[config.mk]
export PLATFORM = asap7
export DESIGN_NAME = beat_sequencer
export DESIGN_NICKNAME = d
export VERILOG_FILES = /design/src/rtl/beat_sequencer.sv
export SDC_FILE = /design/constraint.sdc
export NUM_CORES = 1
export LEC_CHECK = 0
export ABC_CLOCK_PERIOD_IN_PS = 290
export BUFFER_PORTS_ARGS = -buffer_cell BUFx4_ASAP7_75t_R
export CAP_MARGIN = 15
export CORE_AREA = 1 1 5.1 5.3
export CORNER = BC
export DETAILED_ROUTE_END_ITERATION = 10
export DIE_AREA = 0 0 6.1 6.3
export PLACE_DENSITY = 0.7
export SYNTH_ARGS = -nofsm -noshare
export SYNTH_HDL_FRONTEND = slang
export SYNTH_SLANG_ARGS = --single-unit
[constraint.sdc]
# times in ps, capacitances in fF
create_clock -name T3 -period 290 [get_ports T3]
set_clock_uncertainty 15 [all_clocks]
set_input_delay 0 -clock T3 [delete_from_list [all_inputs] [get_ports T3]]
set_output_delay 0 -clock T3 [all_outputs]
set_load 0.5 [all_outputs]
[src/rtl/beat_sequencer.sv]
// Beat/timing sequencer: one-hot W[3:1] beats on falling T3, QD start with synchroniser, single-step.
// Optional live cycle counter on CYC_CNT when BEAT_SEQ_CYC_CNT_EN is defined (otherwise tied to zero).
module beat_sequencer #(
    parameter int SYNC_STAGES = 2
) (
    input  logic        T3,
    input  logic        CLR,
    input  logic        QD,
    input  logic        STEP,
    input  logic        SHORT,
    input  logic        LONG,
    input  logic        STOP,
    output logic [3:1]  W,
    output logic        RUN,
    output logic        CYC_END,
    output logic [15:0] CYC_CNT
);

    // State encoding doubles as the beat vector, so W comes straight from the state flops.
    typedef enum logic [2:0] {
        HALT = 3'b000,
        S_W1 = 3'b001,
        S_W2 = 3'b010,
        S_W3 = 3'b100
    } state_t;

    state_t                 state;
    logic [SYNC_STAGES-1:0] qd_sync;
    logic                   qd_prev;
    logic                   start;
    logic                   stop_pend;
    logic                   cyc_end;
    logic                   halt_req;

    assign start    = qd_sync[SYNC_STAGES-1] & ~qd_prev;
    assign halt_req = stop_pend | STOP | STEP;

    always_comb begin
        cyc_end = 1'b0;
        case (state)
            S_W1:    cyc_end = SHORT;
            S_W2:    cyc_end = ~LONG;
            S_W3:    cyc_end = 1'b1;
            default: cyc_end = 1'b0;
        endcase
    end

    always_ff @(negedge T3 or negedge CLR) begin
        if (!CLR) begin
            qd_sync <= '0;
            qd_prev <= 1'b0;
        end else begin
            qd_sync <= {qd_sync[SYNC_STAGES-2:0], QD};
            qd_prev <= qd_sync[SYNC_STAGES-1];
        end
    end

    // A start pulse is only honoured in HALT; one seen while running is simply dropped.
    always_ff @(negedge T3 or negedge CLR) begin
        if (!CLR) begin
            state     <= HALT;
            stop_pend <= 1'b0;
        end else if (state == HALT) begin
            if (start)
                state <= S_W1;
        end else if (cyc_end) begin
            state     <= halt_req ? HALT : S_W1;
            stop_pend <= 1'b0;
        end else begin
            state <= (state == S_W1) ? S_W2 : S_W3;
            if (STOP)
                stop_pend <= 1'b1;
        end
    end

`ifdef BEAT_SEQ_CYC_CNT_EN
    logic [15:0] cyc_cnt;

    always_ff @(negedge T3 or negedge CLR) begin
        if (!CLR)
            cyc_cnt <= 16'h0000;
        else if (cyc_end)
            cyc_cnt <= cyc_cnt + 16'h0001;
    end

    assign CYC_CNT = cyc_cnt;
`else
    assign CYC_CNT = 16'h0000;
`endif

    assign W       = state;
    assign RUN     = |state;
    assign CYC_END = cyc_end;

endmodule
==> results.tsv, run 1 <==
metric	value	unit
status	finished, violations left	
violations	setup timing	
floorplan.initialDensity	37.9	%
grt_overflow	0	
tightest_slew	33.6	ps
route.detailed.drc	0	
core_area	16.4	µm²
fin_tns_setup	-44.4	ps
routedWlPerCell	0.894	µm
synth_area_leaders	DFFASRHQNx1 (43%), BUFx2 (19%), AND4x1 (6.6%)	
finalSetupViolations	2	
synthToLayoutAreaGrowth	46.5	%
io_buffers	11	
power	0.000108	W
yosysWarnings	1	
drive_above_1_share	34.9	%
cp_max_fo	4	
dieWidth	6.10	µm
min_path_type	reg -> reg	
p_per_area	11800	nW/µm²
worst_r2r_startpoint	W[1]$_DFFE_NN0P_	
finalNetCount	91	
clk_pin_slew_worst_paths	7	ps
io_pins	28	
ys_ff_latch	7	
p_leak	4.66	nW
critPathKind	reg -> out	
cts_tree	built	
place.gp.congestion	0.464	
first_iter_violations	2	
totalWireLength	101	µm
grt_start_max_net_pins	8	
pre_cts_slack	5.84	ps
ys_types	16	
cts_buffer_depth	2	
dpl.hpwl	83.1	µm
via_per_inst	3.94	
start_kind	flop	
row_count	15	
diodes	0	
max-vdd-ir-drop	2.17	mV
final_cell_mix	TIELOx1 (16), INVx1 (14), BUFx4 (9)	
grt_usage	3.47	%
vias	445	
clock-sinks	7	
ctsHtreeMaxLevel	1	
hold_start	qd_sync[0]$_DFF_NN0_	
die_h	6.30	µm
setup_slack	-24.7	ps
drv_cap	0	
synth_top_cell_by_area	DFFASRHQNx1	
syn_avg_cell_area	0.122	µm²
root_buffer	BUFx2	
fill_cells	113	
netlist_area	6.21	µm²
synth_seq_area_share	42.7	%
slew_headroom	89.5	%
postRouteAntennaNets	0	
grt_pass1_wl	160	µm
syn_inst	51	
mostFrequentLayoutCell	TIELOx1	
clock_latency	35	ps
multi_input_area	1.53	µm²
worstPathRequired	275	ps
hold_violations	0	
synth_top_area_share	42.7	%
arrival	300	ps
seq_area	2.65	µm²
cts_inserted_buffers	3	
grt_pass1_vias	455	
dieArea	38.4	µm²
rsz0062_at_grt	yes	
end_kind	output pin	
drv_slew	0	
worstSetupStartpoint	W[1]$_DFFE_NN0P_	
firstDrtPassIters	2	
==> worst max-delay path, stage by stage, from the launching register on <==
cell and delay, ps:
DFFASRHQNx1 50, AND2x4 20, AND2x4 12, OR3x1 22
BUFx4f 14
==> what timing repair did <==
action,4_1_cts,5_1_grt
hold buffers,0,0
setup endpoints to repair,2,2
setup buffers,1,3
pin swaps,2,0
resized for setup,1,4
==> report_power, final <==
group          internal (W)  switching [W]
Combinational     0.0000177      0.0000117
Sequential        0.0000323     0.00000282
Clock             0.0000198      0.0000232
Total             0.0000699      0.0000377
==> path summary, 6_finish.rpt <==
path	end	slack, ps	depth (start not counted)
worst max-delay path	CYC_END	-25	4
worst min-delay path	qd_sync[1]$_DFF_NN0_	16	1
worst max register to register	W[1]$_DFFE_NN0P_	120	6
worst min register to register	qd_sync[1]$_DFF_NN0_	16	1
max in group asynchronous	W[2]$_DFFE_NN0P_	154	1
min in group asynchronous	qd_sync[0]$_DFF_NN0_	94	1
==> area by class of cell <==
cell class,count,share of cell area (%)
Sequential cell,7,29.2
Timing Repair Buffer,19,21.6
Multi-Input combinational cell,14,16.8
Tie cell,23,11.1
Tap cell,30,9.62
Inverter,9,5.45
Clock inverter,8,3.85
Clock buffer,3,2.40
==> through the flow <==
step / instances / hold WS (ps) / cell area (µm²) / utilization [%]
2_1_floorplan: 72 / 15.8 / 7.13 / -
3_3_place_gp: 99 / 16.5 / 8.02 / 48.9
3_5_place_dp: 99 / 17.3 / 8.02 / 48.9
6_report: 113 / 16.2 / 9.10 / 55.5
5_1_grt: 113 / 18.5 / 9.10 / 55.5
4_1_cts: 110 / 16.7 / 8.70 / 53.1
==> cell usage after synthesis <==
cell type    instances
AND2x4               2
AND3x1               1
AND4x1               4
AO21x1               2
AO21x2               1
AOI21x1              2
BUFx2               16
BUFx6f               2
DFFASRHQNx1          7
INVx1                7
INVx2                2
INVx6                1
NAND2x1              1
OR3x1                1
TIEHIx1              1
TIELOx1              1
==> state kept, by name (all words and copies together), names as in the netlist <==
name and cells:
W 3, qd_prev 1, qd_sync 2, stop_pend 1
==> logic make-up after synthesis <==
family / count (synthesis) / synth area share (%)
simple gates: 9 / 15.5
compound gates: 5 / 8.22
buf+inv: 28 / 32.2
other cells: 2 / 1.41
flops: 7 / 42.7
==> per-layer routing <==
metal  wire [µm]  vias to the layer above  global-route usage (%)
M5             9                        0                    3.48
M1             -                      178                       -
M2            27                      214                    4.98
M4            19                       17                    2.98
M7             0                        -                       0
M3            45                       36                    6.02
M6             0                        0                       0
No activity file was read; power rests on OpenSTA's default activity.
==> inputs of run 2 (changes only) <==
Settings changed: ABC_CLOCK_PERIOD_IN_PS 290 to 265, PLACE_DENSITY 0.7 to 0.73, SKIP_CTS_REPAIR_TIMING set to 1.
Clock period 290 ps to 265 ps, I/O delays scaled along.
==> run 2 against run 1 <==
- the flow still finishes with violations (setup timing)
- routed wire length is 6.9% higher
- clock power rose by 10%
- clock-buffer cell count is the same
- largest cell class unchanged
- global-route usage fell by 0.15 points
- total power grew 13%
- highest routed layer unchanged
==> results.tsv, run 2 (same netlist as run 1, synthesis figures left out) <==
metric	value	unit	change
routed.top_layer	M5		
grt_pass1_wl	159	µm	-0.63%
grt_start_max_net_pins	9		+1
worstPathRequired	250	ps	-25 ps
slew_headroom	91.7	%	+2.2 points
diodes	0		unchanged
synthToLayoutAreaGrowth	54.9	%	
rsz0062_at_grt	yes		
grt_pass1_vias	432		-5.1%
vias	464		+4.3%
cp_cell_sequence	BUFx3 -> INVx2 -> AND4x1 -> OR3x1 -> BUFx4f		
die_h	6.30	µm	unchanged
setup_slack	-37.1	ps	-12.5 ps
wl_m2	34	µm	+26%
grt_overflow	0		unchanged
postRouteAntennaNets	0		unchanged
max-vdd-ir-drop	2.30	mV	+6.0%
hold_violations	0		unchanged
place.gp.congestion	0.471		+1.5%
root_buffer	BUFx2		
dieArea	38.4	µm²	unchanged
row_count	15		unchanged
totalWireLength	108	µm	+6.9%
cts_inserted_buffers	3		unchanged
dpl_cell_area	8.16	µm²	+1.8%
wl_m3	48	µm	+6.7%
fill_cells	108		-4.4%
clk_pin_slew_worst_paths	7	ps	about the same
start_kind	flop		
ff2ff_path_depth	7		+1
finalNetCount	95		+4.4%
max_stage_delay	46	ps	-4 ps
dr_wl_m4	16	µm	-16%
min_path_cells	1		unchanged
finalSetupViolations	4		+2
first_iter_violations	3		+1
dieWidth	6.10	µm	unchanged
routedWlPerCell	0.923	µm	+3.3%
end_kind	output pin		
cp_max_fo	3		-1
io_buffers	11		unchanged
p_per_area	12600	nW/µm²	+6.5%
largest_reg_flops	3		unchanged
floorplan.initialDensity	37.9	%	unchanged
cts_tree	built		
final_util	58.7	%	+3.2 points
core_area	16.4	µm²	unchanged
final_cell_mix	TIELOx1 (16), INVx1 (14), BUFx3 (8)		
clock-sinks	7		unchanged
mostFrequentLayoutCell	TIELOx1		
io_pins	28		unchanged
via_per_inst	3.97		+0.70%
drv_cap	0		unchanged
min_path_type	reg -> reg		
grt_usage	3.32	%	-0.15 points
arrival	287	ps	-13 ps
tightest_slew	26.5	ps	-7.14 ps
status	finished, violations left		
route.detailed.drc	0		unchanged
drv_slew	0		unchanged
dpl.hpwl	82.8	µm	-0.36%
ctsHtreeMaxLevel	1		unchanged
firstDrtPassIters	2		unchanged
fin_tns_setup	-75.2	ps	-30.8 ps
cts_buffer_depth	2		unchanged
p_leak	5.53	nW	+19%
clock_latency	35	ps	about the same
critPathKind	reg -> out		
fin_area	9.62	µm²	+5.8%
cp_slowest_cell	DFFASRHQNx1		
violations	setup timing		
drive_above_1_share	37.9	%	+3.0 points
run 2: cell types whose count changed in the layout (fill, tap and decap cells not counted):
cell	delta
BUFx3	+2
BUFx4	-2
BUFx4f	+1
BUFx6f	+3
run 2: layout make-up:
| class | instances | area [µm²] | share of cell area (%) |
|---|---|---|---|
| inverter | 9 | 0.496 | 5.15 |
| clock buffer | 3 | 0.219 | 2.27 |
| tie | 23 | 1.01 | 10.5 |
| timing repair buffer | 23 | 2.49 | 25.9 |
| multi-input combinational | 14 | 1.53 | 15.9 |
| tap | 30 | 0.875 | 9.09 |
| sequential | 7 | 2.65 | 27.6 |
| clock inverter | 8 | 0.350 | 3.64 |
run 2: worst paths after layout:
kind | startpoint | to | slack [ps]
min reg2reg | qd_sync[0]$_DFF_NN0_ | qd_sync[1]$_DFF_NN0_ | 15
max reg2reg | W[2]$_DFFE_NN0P_ | W[1]$_DFFE_NN0P_ | 87
max | W[2]$_DFFE_NN0P_ | CYC_END | -37
min | qd_sync[0]$_DFF_NN0_ | qd_sync[1]$_DFF_NN0_ | 15
min in group asynchronous | CLR | qd_sync[0]$_DFF_NN0_ | 81
max in group asynchronous | CLR | W[2]$_DFFE_NN0P_ | 141
run 2: report_power, final:
group	internal [W]	total, W	switching [W]	leakage (nW)
Sequential	0.0000354	0.0000381	0.00000276	0.787
Combinational	0.0000219	0.0000357	0.0000138	4.48
Clock	0.0000217	0.0000474	0.0000257	0.261
Total	0.0000790	0.000121	0.0000422	5.53
run 2: through the flow:
| stage | setup slack (ps) | hold slack, ps | instances | power [W] |
|---|---|---|---|---|
| 3_3_place_gp | -5.23 | 16.7 | 100 | 0.0000747 |
| 5_1_grt | -43.2 | 17.3 | 117 | 0.000127 |
| 2_1_floorplan | -3.55 | 15.8 | 72 | 0.0000685 |
| 4_1_cts | -43.7 | 16.0 | 110 | 0.000114 |
| 3_5_place_dp | -6.43 | 17.3 | 100 | 0.0000748 |
| 6_report | -37.1 | 15.4 | 117 | 0.000121 |
run 2: layer usage:
layer  global-route usage, %  up-vias
M7                         0        -
M6                         0        0
M5                      2.94        0
M4                      2.29       19
M3                      5.37       40
M2                      6.12      219
M1                         -      186
run 2: worst max-delay path: cells and delay by family, from the launching register on:
kind | cells | cell delay (ps)
flops | 1 | 46
buf+inv | 3 | 39
simple gates | 2 | 34
